===== src/rtl/score_plotter_pkg.sv =====
// Shared constants, state encoding and helpers for the score plotter and its
// pixel mapper.
package score_plotter_pkg;

  localparam int GLYPH_W    = 8;
  localparam int GLYPH_H    = 8;
  localparam int MAX_SCORE  = 999;
  localparam int MAX_DIGITS = 3;

  typedef logic [2:0] state_t;

  localparam state_t IDLE   = 3'd0;
  localparam state_t LOAD   = 3'd1;
  localparam state_t CLEAR  = 3'd2;
  localparam state_t DRAW   = 3'd3;
  localparam state_t FINISH = 3'd4;

  function automatic logic [9:0] clamp_score(input logic [9:0] v);
    return (v > 10'(MAX_SCORE)) ? 10'(MAX_SCORE) : v;
  endfunction

  function automatic logic [1:0] digit_count(input logic [9:0] v);
    if (v > 10'd99) return 2'd3;
    else if (v > 10'd9) return 2'd2;
    else return 2'd1;
  endfunction

endpackage


===== src/rtl/score_pixel_map.sv =====
// Maps a glyph bit index and digit slot to a screen pixel. Bit 7 of each glyph
// row is its leftmost pixel.
module score_pixel_map
  import score_plotter_pkg::*;
#(
  parameter logic [7:0] X0    = 8'd4,
  parameter logic [6:0] Y0    = 7'd4,
  parameter int         PITCH = 9
) (
  input  logic [5:0] offset,
  input  logic [1:0] digit,
  output logic [7:0] x,
  output logic [6:0] y
);

  logic [7:0] col;

  assign col = 8'(GLYPH_W - 1) - {5'd0, offset[2:0]};
  assign x   = X0 + ({6'd0, digit} * 8'(PITCH)) + col;
  assign y   = Y0 + {4'd0, offset[5:3]};

endmodule


===== src/rtl/score_plotter.sv =====
// Sequences a score redraw: clears the score region, then converts the digit
// renderer's serial bit stream into VGA pixel writes.
module score_plotter
  import score_plotter_pkg::*;
#(
  parameter logic [7:0] X0    = 8'd4,
  parameter logic [6:0] Y0    = 7'd4,
  parameter int         PITCH = 9,
  parameter logic [2:0] FG    = 3'b111,
  parameter logic [2:0] BG    = 3'b000
) (
  input  logic       clk,
  input  logic       reset,
  input  logic       start,
  input  logic [9:0] score,
  input  logic       bus_grant,
  output logic       busy,
  output logic       finished,
  output logic       r_ld_en,
  output logic       r_draw_en,
  output logic       r_pause,
  output logic [9:0] r_score,
  input  logic       r_done,
  input  logic       r_cur_bit,
  input  logic [5:0] r_offset,
  input  logic [1:0] r_digit_offset,
  output logic [7:0] x,
  output logic [6:0] y,
  output logic [2:0] colour,
  output logic       plot
);

  localparam logic [7:0] CxLast = 8'(MAX_DIGITS * PITCH - 1);
  localparam logic [2:0] CyLast = 3'(GLYPH_H - 1);

  state_t     state;
  logic [9:0] sc;
  logic [1:0] ndig;
  logic [7:0] cx;
  logic [2:0] cy;
  logic       cap_valid;
  logic [5:0] cap_o;
  logic [1:0] cap_d;
  logic       advance;
  logic [9:0] sc_in;
  logic [7:0] map_x;
  logic [6:0] map_y;

  assign sc_in   = clamp_score(score);
  // Digits beyond ndig are never captured, so a renderer that walks extra
  // slots cannot spill pixels past the rendered number.
  assign advance = (state == DRAW) & bus_grant & ~r_done & (r_digit_offset < ndig);

  score_pixel_map #(
    .X0    (X0),
    .Y0    (Y0),
    .PITCH (PITCH)
  ) u_map (
    .offset (cap_o),
    .digit  (cap_d),
    .x      (map_x),
    .y      (map_y)
  );

  always_ff @(posedge clk) begin
    if (reset) begin
      state     <= IDLE;
      sc        <= '0;
      ndig      <= '0;
      cx        <= '0;
      cy        <= '0;
      cap_valid <= 1'b0;
      cap_o     <= '0;
      cap_d     <= '0;
    end else begin
      case (state)
        IDLE: begin
          if (start) begin
            state <= LOAD;
            sc    <= sc_in;
            ndig  <= digit_count(sc_in);
          end
        end
        LOAD: begin
          state <= CLEAR;
          cx    <= '0;
          cy    <= '0;
        end
        CLEAR: begin
          if (bus_grant) begin
            if (cx == CxLast) begin
              cx <= '0;
              cy <= cy + 3'd1;
              if (cy == CyLast) state <= DRAW;
            end else begin
              cx <= cx + 8'd1;
            end
          end
        end
        DRAW: begin
          // The captured index waits for a granted cycle, since its bit
          // arrives one cycle after the advance.
          if (advance) begin
            cap_o     <= r_offset;
            cap_d     <= r_digit_offset;
            cap_valid <= 1'b1;
          end else if (bus_grant) begin
            cap_valid <= 1'b0;
          end
          if (r_done && !cap_valid) state <= FINISH;
        end
        FINISH: state <= IDLE;
        default: state <= IDLE;
      endcase
    end
  end

  always_comb begin
    busy      = (state != IDLE);
    finished  = (state == FINISH);
    r_ld_en   = (state == LOAD);
    r_draw_en = (state == DRAW);
    r_pause   = ~bus_grant;
    r_score   = sc;
    plot      = 1'b0;
    x         = '0;
    y         = '0;
    colour    = '0;
    case (state)
      CLEAR: begin
        plot   = bus_grant;
        x      = X0 + cx;
        y      = Y0 + {4'd0, cy};
        colour = BG;
      end
      DRAW: begin
        plot   = cap_valid & bus_grant;
        x      = map_x;
        y      = map_y;
        colour = r_cur_bit ? FG : BG;
      end
      default: ;
    endcase
  end

endmodule


===== config.mk =====
export PLATFORM = ihp-sg13g2
export DESIGN_NAME = score_plotter
export DESIGN_NICKNAME = d
export VERILOG_FILES = /design/src/rtl/score_plotter_pkg.sv /design/src/rtl/score_pixel_map.sv /design/src/rtl/score_plotter.sv
export SDC_FILE = /design/constraint.sdc
export NUM_CORES = 1
export LEC_CHECK = 0
export BUFFER_PORTS_ARGS = -buffer_cell sg13g2_buf_4
export CAP_MARGIN = 20
export CORE_UTILIZATION = 56
export CTS_BUF_LIST = sg13g2_buf_2 sg13g2_buf_4 sg13g2_buf_8
export DETAILED_ROUTE_END_ITERATION = 7
export GPL_ROUTABILITY_DRIVEN = 0
export PLACE_DENSITY = 0.89
export SKIP_LAST_GASP = 1
export SLEW_MARGIN = 20
export SYNTH_ARGS = -nofsm -noshare
export SYNTH_HDL_FRONTEND = slang
export SYNTH_HIERARCHICAL = 1
export SYNTH_SLANG_ARGS = --single-unit

===== constraint.sdc =====
create_clock -name clk -period 1.3 [get_ports clk]
set_input_delay 0.065 -clock clk [delete_from_list [all_inputs] [get_ports clk]]
set_output_delay 0.065 -clock clk [all_outputs]
set_load 0.005 [all_outputs]

### Yosys cells after proc, flatten, opt, wreduce, memory -nomap -nowiden

Cells that the tools add are included.

* register bits after elaboration: 35
* bits in latches: 0
* memory bits (writable): 0
* memory bits (read-only): 0
* bits of input ports: 24
* output and inout bits: 34
* logic and storage cells: 72
* memories: 0

* add/sub/neg operators: 8
* $mul: 1
* div/mod/pow operators: 0
* $lt $le $gt $ge: 4
* eq/ne operators: 11
* shifts and indexed selects: 0
* muxes and demuxes: 22
* bitwise operators: 6
* reductions and logical operators: 12

Operator list (count)
* one-hot mux 8 bit (2 select lines): 2
* 2-to-1 mux 3 bit: 9
* 2-to-1 mux 8 bit: 2
* one-hot mux 7 bit (2 select lines): 1
* one-hot mux 3 bit (4 select lines): 1
* greater-than comparator 10 bit (second input constant): 1
* greater-than comparator 10 x 4 -> 1 bit (second input constant): 1
* greater-than comparator 10 x 7 -> 1 bit (second input constant): 1
* 2-to-1 mux 10 bit: 1
* adder 3 x 3 -> 4 bit (first input constant): 2
* adder 3 x 8 -> 8 bit (first input constant): 1
* adder 8 x 1 -> 8 bit (second input constant): 1
* adder 8 bit: 1
* equality test 8 x 5 -> 1 bit (second input constant): 1
* != test 2 bit (second input constant): 4
* AND reduction 2 bit: 4
* adder 3 x 6 -> 7 bit (first input constant): 1
* equality test 3 x 2 -> 1 bit (second input constant): 2
* equality test 3 bit (second input constant): 2
* multiplier 2 x 4 -> 6 bit (second input constant): 1
* one-hot mux 3 bit (2 select lines): 1
* AND reduction 5 bit: 1
* bitwise AND 1 bit: 4
* 2-to-1 mux 2 bit: 2
* other kinds (14): 17

### Logic depth before layout (Yosys ltp)

Gate-level depths: netlist of run 1.

* depth after elaboration: 6
* gate-level depth with buffers: 7
* gate-level depth less buffers: 6

### Hierarchy

The synthesis of run 1 kept the hierarchy.

By module, submodules not included
* score_plotter: instances 1, cells each 239, area each 3671.8 um^2, sequential area each 1714.6 um^2
* score_pixel_map: instances 1, cells each 28, area each 284.9 um^2, sequential area each 0.0 um^2

### Least setup slack after synthesis of run 1

OpenSTA, ideal clock, no wires.

* path kind: flip-flop to flip-flop
* start point: reg state[1]
* end point: reg cap_d[0]
* setup time: 0.125 ns
* data arrival time: 0.914 ns
* data required time: 1.175 ns
* setup slack: 0.261 ns
* cell stages (with the launch flop): 8
* path buffers: 1
* period minus slack after synthesis: 1.039 ns
* path through: dfrbpq_1 nor2b_2 nand2_2 inv_2 nand4_1 buf_4 mux2_1 nor2b_1

* word-level cells in the longest chain between the ends: 5

RTL lines
* start, declared: line score_plotter.sv:36 `state_t state;`
* start signal, assigned: line score_plotter.sv:67 `state <= IDLE;`
* start signal, assigned: line score_plotter.sv:79 `state <= LOAD;`
* start signal, assigned: line score_plotter.sv:85 `state <= CLEAR;`
* equality test 3 x 2 -> 1 bit *: line score_plotter.sv:52, score_plotter.sv:76
* bitwise AND 1 bit (3 in series): line score_plotter.sv:52 `assign advance = (state == DRAW) & bus_grant & ~r_done & (r_digit_offset < ndig);`
* AND reduction 2 bit (no source line) *
* end signal, assigned: line score_plotter.sv:105 `cap_d <= r_digit_offset;`
* end, declared: line score_plotter.sv:43 `logic [1:0] cap_d;`

Every way passes the cells marked *; elsewhere a longest branch is shown, timed or not.
A chain may end at the register's enable or synchronous reset.

### Worst setup path in the final report of run 1

* start point: reg state[1]
* end point: out x[2]

* word-level cells in the longest chain between the ends: 2
* elaborated cells on any way between the ends: 3
* classes of those cells: eq/ne: 2; mux: 1

RTL lines
* equality test 3 x 2 -> 1 bit: line score_plotter.sv:129 `case (state)`
* one-hot mux 8 bit (2 select lines) *: line score_plotter.sv:129
* end, declared: line score_plotter.sv:27 `output logic [7:0] x,`

Marks and branches as above.

==> results of run 1 <==
==> layout make-up <==
| cell class | count | area, um2 | area share (%) |
|---|---|---|---|
| Timing Repair Buffer | 76 | 971 | 18.8 |
| Multi-Input combinational cell | 183 | 1900 | 36.7 |
| Tie cell | 40 | 290 | 5.62 |
| Inverter | 24 | 136 | 2.63 |
| Clock inverter | 5 | 27.2 | 0.527 |
| Clock buffer | 9 | 131 | 2.53 |
| Sequential cell | 35 | 1710 | 33.2 |
==> power by group through the flow <==
stage	combinational [W]	clock [W]	sequential, W
final	0.000269	0.000523	0.00152
after global routing	0.000297	0.000571	0.00152
after CTS	0.000263	0.000526	0.00152
after detailed placement	0.000259	0	0.00154
after global placement	0.000255	0	0.00153
after floorplan	0.000132	0	0.00153
==> worst paths after layout <==
kind | start | endpoint | slack, ps | cells past startpoint
setup / recovery | state[1] | x[2] | 60 | 8
hold / removal | score[9] | r_score[9] | 20 | 3
setup reg to reg | state[0] | cy[0] | 80 | 6
hold reg to reg | r_score[5] | r_score[5] | 300 | 2
==> cells in the mapped netlist (3+ instances only) <==
| library cell | number | share of area (%) |
|---|---|---|
| sg13g2_dfrbpq_1 | 35 | 43 |
| sg13g2_nand3b_1 | 5 | 1.6 |
| sg13g2_nor3_1 | 18 | 4.1 |
| sg13g2_nand3_1 | 7 | 1.6 |
| sg13g2_a22oi_1 | 14 | 3.8 |
| sg13g2_nand2_1 | 19 | 3.5 |
| sg13g2_buf_1 | 18 | 3.3 |
| sg13g2_xnor2_1 | 13 | 4.8 |
| sg13g2_nand2b_1 | 5 | 1.1 |
| sg13g2_a21oi_1 | 16 | 3.7 |
| sg13g2_inv_1 | 23 | 3.2 |
| sg13g2_nand4_1 | 5 | 1.4 |
| sg13g2_and2_1 | 7 | 1.6 |
| sg13g2_buf_4 | 3 | 1.1 |
| sg13g2_nor2b_1 | 15 | 3.4 |
| sg13g2_o21ai_1 | 10 | 2.3 |
| sg13g2_a221oi_1 | 3 | 1.1 |
| sg13g2_mux2_1 | 9 | 4.1 |
| sg13g2_nor2_1 | 17 | 3.1 |
| sg13g2_a21o_1 | 3 | 0.96 |
==> registers in the layout (all words and copies together) (netlist names) <==
signal	cells
cy	3
r_score	10
cap_valid	1
cap_d	2
cap_o	6
ndig	2
cx	8
state	3
==> logic make-up after synthesis <==
family	share of synthesized area (%)
mux	4.13
compound gates	12.2
buf+inv	8.58
simple gates	25.9
flops	43.3
xor+xnor	5.50
other cells	0.367
==> metrics by stage <==
stage	setup slack [ps]	hold slack, ps	cell area (um2)
global route	-25.7	6.87	5170
finish	56.6	23.1	5170
detailed placement	36.7	232	4950
CTS	20.4	20.0	5130
global placement	156	229	4950
floorplan	261	171	4230
==> timing repair <==
action,CTS,global route
setup buffers,0,2
endpoints found under the hold margin,1,0
pin swaps,0,1
gates resized for setup,2,6
gates cloned,0,0
hold buffers,1,0
endpoints found under the setup margin,6,20
==> critical path: cells and delay by family, from the launching register on <==
kind	cells	cell delay, ps
and+or+nand+nor	3	320
buffers and inverters	4	400
DFF	1	190
AOI/OAI and AO/OA	1	50
==> layer usage <==
layer | vias to the layer above | GRT usage [%]
Metal1 | 1091 | -
Metal2 | 926 | 21.4
Metal3 | 35 | 12.3
Metal4 | 0 | 0
Metal5 | - | 0
==> results.rst, run 1 <==
.. list-table::
   :header-rows: 1

   * - Metric
     - Value
   * - Portion of total power attributed to the clock network
     - 22.6%
   * - Pin count of the biggest net entering global routing
     - 9
   * - Total power of the final layout
     - 0.00231 W
   * - Peak supply drop
     - 3.65 mV
   * - Remaining global-route overflow
     - 0
   * - Total DRC errors in the routed layout
     - 0
   * - Most used flip-flop cell after synthesis
     - sg13g2_dfrbpq_1
   * - Taps Inserted
     - 0
   * - Post-Route WL
     - 8030 um
   * - Cell type with the highest occurrence count on the critical path
     - sg13g2_buf_4
   * - Endpoint kind of the worst setup timing path
     - output port
   * - Total of fill cells in the finished design
     - 291
   * - Number of antenna violations at the first check in global routing
     - 0
   * - Vias per inst
     - 5.52
   * - Run status
     - finished, final reports clean
   * - Syn Inst Count
     - 267
   * - Wire length per cell
     - 21.6 um
   * - Final sum of negative setup slack
     - 0 ps
   * - Final Util
     - 78.0%
   * - Clock tree from TritonCTS
     - done
   * - Number of buffers on the longest clock path
     - 2
   * - Level count of the clock H-tree
     - 3
   * - Routed length on Metal3
     - 3440 um
   * - Worst slew margin
     - 90.0%
   * - Power share of the sequential group
     - 65.7%
   * - Layout cell share with drive strength beyond 1
     - 20.2%
   * - Cell chosen for the clock root
     - sg13g2_buf_4
   * - Uppermost layer routed
     - Metal4
   * - Critical Path RT
     - 1240 ps
   * - Critical path arrival
     - 1180 ps
   * - Final setup violation count
     - 0
   * - Total leakage power
     - 125 nW
   * - Number of synthesized register bits
     - 35
   * - Drt first-iter violations
     - 96
   * - Portion of total power attributed to combinational logic
     - 11.7%
   * - Nets
     - 393
   * - Total instance count after detailed placement
     - 355
   * - Post-Layout Cell Count
     - 372
   * - Final max-slew violation count
     - 0
   * - Longest individual stage delay on the worst path
     - 190 ps
   * - Class of the tightest hold or removal check
     - in -> reg
   * - Type of the worst setup path
     - reg -> out
   * - Die width
     - 119 um
   * - Commonest cells after routing, fill and taps aside
     - sg13g2_buf_4, sg13g2_dfrbpq_1, sg13g2_tiehi
   * - Number of antenna-violating nets in the routed design
     - 0
   * - Yosys warns
     - 4
   * - Startpoint type of the worst setup path
     - flop
   * - Top-level I/O count
     - 58
   * - Seq/Total Area, Yosys
     - 43.3%
   * - Time the final worst path needs with I/O delays and setup
     - 1240 ps
   * - Commonest non-fill, non-tap cell in the layout
     - sg13g2_buf_4
   * - Number of antenna repair diodes
     - 0
   * - Count of different cell masters after synthesis
     - 36
   * - Site Rows
     - 21
   * - Starting density of the core
     - 59.7%
   * - Die area
     - 0.0142 mm2
   * - Power Dens Cells
     - 447 mW/mm2
   * - Share of the clock period used by the worst path after layout
     - 95.6%
   * - Mean instance size in the synthesized netlist
     - 14.8 um2
   * - Total number of vias
     - 2,052
   * - Wire length on Metal4
     - 167 um
   * - Internal power summed over all cells
     - 0.00190 W
   * - Number of CTS-inserted buffers
     - 9
   * - Sw frac
     - 17.7%
   * - Setup repair after global routing missed its margin
     - true
   * - Total global routing track utilization
     - 8.14%
   * - Series of cell instances along the critical path
     - nor2b_2 > nand2_2 > inv_4 > buf_4 > buf_4 > nand2_1 > o21ai_1 > buf_4
   * - Area grow syn2layout
     - 30.6%
   * - Number of global-route vias before repair
     - 2,118
   * - Hpwl dp
     - 6650 um
   * - Floorplan core area
     - 0.00663 mm2
   * - Transition time at the pin with the least slew margin
     - 250 ps
   * - Setup skew after layout
     - 3.74 ps
   * - Wire length of the first global-routing pass
     - 13,100 um
   * - Max Cap Viol
     - 0
   * - Number of sinks on the clock net
     - 35
   * - Count of final hold-check violations
     - 0
   * - Pins over their fanout limit
     - 0
   * - Chip Height
     - 119 um
   * - Switching power of the nets
     - 0.000409 W
   * - PortBufs
     - 54
   * - Fmax achieved
     - 0.804 GHz
   * - Worst-skew pair later-pin latency
     - 220 ps
   * - Netlist area before placement
     - 0.00396 mm2
   * - Routed Metal2 length
     - 4420 um
   * - First-pass detailed-route iteration total
     - 4
   * - CTS clk-pin slew, worst paths
     - 40 ps
   * - Worst-path cell with the longest stage delay
     - sg13g2_dfrbpq_1
   * - Critical-path maximum fanout
     - 8
Power figures use the tool's default switching activity.
==> inputs of run 2 (changes only) <==
--- a/config.mk
+++ b/config.mk
@@ -8,4 +8,5 @@
 export BUFFER_PORTS_ARGS = -buffer_cell sg13g2_buf_4
 export CAP_MARGIN = 20
+export CORE_ASPECT_RATIO = 1.1
 export CORE_UTILIZATION = 56
 export CTS_BUF_LIST = sg13g2_buf_2 sg13g2_buf_4 sg13g2_buf_8
@@ -13,4 +14,5 @@
 export GPL_ROUTABILITY_DRIVEN = 0
 export PLACE_DENSITY = 0.89
+export SKIP_CTS_REPAIR_TIMING = 1
 export SKIP_LAST_GASP = 1
 export SLEW_MARGIN = 20
==> constraint.sdc (replaced) <==
create_clock -name clk -period 1.3 [get_ports clk]
set_input_delay 0.26 -clock clk [delete_from_list [all_inputs] [get_ports clk]]
set_output_delay 0.26 -clock clk [all_outputs]
set_load 0.005 [all_outputs]
==> results.rst, run 2 (synthesis gave the netlist of run 1 again) <==
.. list-table::
   :header-rows: 1

   * - Metric
     - Value
   * - Buffer and inverter count on the worst path
     - 2 (was 4)
   * - Clock tree from TritonCTS
     - done (unchanged)
   * - Critical Path RT
     - 1040 ps (was 1240 ps)
   * - Number of antenna-violating nets in the routed design
     - 0 (unchanged)
   * - Worst-skew pair later-pin latency
     - 220 ps (about the same)
   * - Finished Cell Area
     - 0.00541 mm2 (was 0.00517 mm2)
   * - Site Rows
     - 22 (was 21)
   * - Post-Route WL
     - 8420 um (was 8030 um)
   * - Fmax achieved
     - 0.759 GHz (was 0.804 GHz)
   * - Commonest non-fill, non-tap cell in the layout
     - sg13g2_buf_4 (unchanged)
   * - Die width
     - 115 um (was 119 um)
   * - Crit-path leading delay family
     - simple AND/OR/NAND/NOR gates (was buffers and inverters)
   * - CTS clk-pin slew, worst paths
     - 40 ps (about the same)
   * - End of the worst hold path
     - cx[1] (was r_score[9])
   * - Number of sinks on the clock net
     - 35 (unchanged)
   * - Floorplan core area
     - 0.00663 mm2 (about the same)
   * - Number of global-route vias before repair
     - 1,979 (was 2,118)
   * - Stages on the worst setup path
     - 6 (was 8)
   * - Worst slew margin
     - 89.9% (was 90.0%)
   * - Violations in the final reports
     - setup timing
   * - Wire length per cell
     - 21.6 um (about the same)
   * - Logic depth of the worst register-to-register path
     - 6 (unchanged)
   * - Final critical-path setup slack
     - -17.6 ps (was 56.6 ps)
   * - Chip Height
     - 123 um (was 119 um)
   * - Total DRC errors in the routed layout
     - 0 (unchanged)
   * - Die area
     - 0.0142 mm2 (about the same)
   * - Final setup violation count
     - 4 (was 0)
   * - Worst-path cell with the longest stage delay
     - sg13g2_dfrbpq_2 (was sg13g2_dfrbpq_1)
   * - Critical path arrival
     - 1060 ps (was 1180 ps)
   * - Top-level I/O count
     - 58 (unchanged)
   * - Power Dens Cells
     - 428 mW/mm2 (was 447 mW/mm2)
   * - Start point of the worst hold path
     - reset (was score[9])
   * - Run status
     - complete, but fails checks (was finished, final reports clean)
   * - Max Cap Viol
     - 0 (unchanged)
   * - Share of the clock period used by the worst path after layout
     - 101% (was 95.6%)
   * - Number of antenna repair diodes
     - 0 (unchanged)
   * - Class of the tightest hold or removal check
     - in -> reg (unchanged)
   * - Pin count of the biggest net entering global routing
     - 9 (unchanged)
   * - Minimum hold slack
     - 180 ps (was 23.1 ps)
   * - Number of buffers on the longest clock path
     - 2 (unchanged)
   * - Vias per inst
     - 5.50 (was 5.52)
   * - Starting density of the core
     - 59.7% (about the same)
   * - Flop2flop setup slack
     - 70 ps (was 80 ps)
   * - Commonest cells after routing, fill and taps aside
     - sg13g2_buf_4, sg13g2_tiehi, sg13g2_buf_1 (was sg13g2_buf_4, sg13g2_dfrbpq_1, sg13g2_tiehi)
   * - Level count of the clock H-tree
     - 3 (unchanged)
   * - Setup repair after global routing missed its margin
     - true (unchanged)
   * - Total global routing track utilization
     - 7.78% (was 8.14%)
   * - Count of final hold-check violations
     - 0 (unchanged)
   * - Hpwl dp
     - 6320 um (was 6650 um)
   * - First-pass detailed-route iteration total
     - 4 (unchanged)
   * - Wire length of the first global-routing pass
     - 12,300 um (was 13,100 um)
   * - Cells on Worst Hold Path
     - 2 (was 3)
   * - Number of CTS-inserted buffers
     - 9 (unchanged)
   * - Nets
     - 410 (was 393)
   * - Endpoint kind of the worst setup timing path
     - output port (unchanged)
   * - Cell chosen for the clock root
     - sg13g2_buf_4 (unchanged)
   * - Setup skew after layout
     - 6.30 ps (was 3.74 ps)
   * - Critical-path maximum fanout
     - 4 (was 8)
   * - Layout cell share with drive strength beyond 1
     - 23.4% (was 20.2%)
   * - Final sum of negative setup slack
     - -48.1 ps (was 0 ps)
   * - Area grow syn2layout
     - 36.8% (was 30.6%)
   * - Cell type with the highest occurrence count on the critical path
     - sg13g2_nor2b_2 (was sg13g2_buf_4)
   * - Total number of vias
     - 2,141 (was 2,052)
   * - Longest individual stage delay on the worst path
     - 190 ps (about the same)
   * - Startpoint type of the worst setup path
     - flop (unchanged)
   * - Drt first-iter violations
     - 113 (was 96)
   * - Number of antenna violations at the first check in global routing
     - 0 (unchanged)
   * - Reg2Reg Launch Point
     - state[1] (was state[0])
   * - Final max-slew violation count
     - 0 (unchanged)
   * - Post-Place Cell Area
     - 0.00494 mm2 (was 0.00495 mm2)
   * - Reg2Reg Capture Point
     - ndig[1] (was cy[0])
   * - Type of the worst setup path
     - reg -> out (unchanged)
   * - Total leakage power
     - 116 nW (was 125 nW)
   * - Final Util
     - 81.7% (was 78.0%)
   * - Peak supply drop
     - 4.00 mV (was 3.65 mV)
   * - Transition time at the pin with the least slew margin
     - 254 ps (was 250 ps)
   * - Pins over their fanout limit
     - 0 (unchanged)
   * - Remaining global-route overflow
     - 0 (unchanged)
   * - Max FFs per register
     - 10 (unchanged)
   * - Time the final worst path needs with I/O delays and setup
     - 1320 ps (was 1240 ps)
   * - Series of cell instances along the critical path
     - nor2b_2 > nor2b_2 > buf_2 > a21oi_1 > nor2_1 > buf_4 (was nor2b_2 > nand2_2 > inv_4 > buf_4 > buf_4 > nand2_1 > o21ai_1 > buf_4)
   * - Taps Inserted
     - 0 (unchanged)
   * - PortBufs
     - 54 (unchanged)
[run 2: cell types whose count changed in the layout (fill, tap and decap cells not counted), sizes merged]
cell and delta:
buf +18, dlygate4sd3 -1
[run 2: through the flow]
step	setup slack, ps	instances	total power, W
floorplan	199	305	0.00166
global placement	117	354	0.00179
detailed placement	60.5	354	0.00179
CTS	-160	368	0.00231
global route	-94.6	389	0.00240
finish	-17.6	389	0.00232
[run 2: worst reg2reg max path, delay by kind of cell (launching register included)]
family | cells | stage delay (ps)
AND/OR/NAND/NOR | 3 | 600
flip-flops | 1 | 190
buffers and inverters | 2 | 180
AO/OA/AOI/OAI | 1 | 130
[run 2: how the worst max path moves through the flow]
stage                            from         to  slack [ps]
global placement             state[1]  r_draw_en         120
CTS                          state[1]       x[4]        -160
floorplan                    state[1]  colour[1]         200
finish                       state[1]       plot         -20
detailed placement  r_digit_offset[0]   cap_d[1]          60
global route                 state[1]       y[1]         -90
[run 2: cell type report]
class,count,area (um2)
flip-flops and latches,35,1730
tie cells,40,290
multi-input cells,183,1900
clock inverters,5,27.2
clock buffers,9,131
repair buffers,93,1200
inverters,24,136
fillers,272,1210
[run 2: where the power goes]
part	internal, W	total (W)	switching, W
clock	0.000265	0.000520	0.000255
combinational	0.000142	0.000278	0.000136
sequential	0.00150	0.00152	0.0000169
[run 2: metal layers]
metal	routed length, um	vias to the layer above	global-route usage [%]	part of all wire, %
Metal4	416	0	0	4.9
Metal1	-	1122	-	-
Metal2	4810	936	21.7	57
Metal3	3190	83	10.4	38
Metal5	0	-	0	0
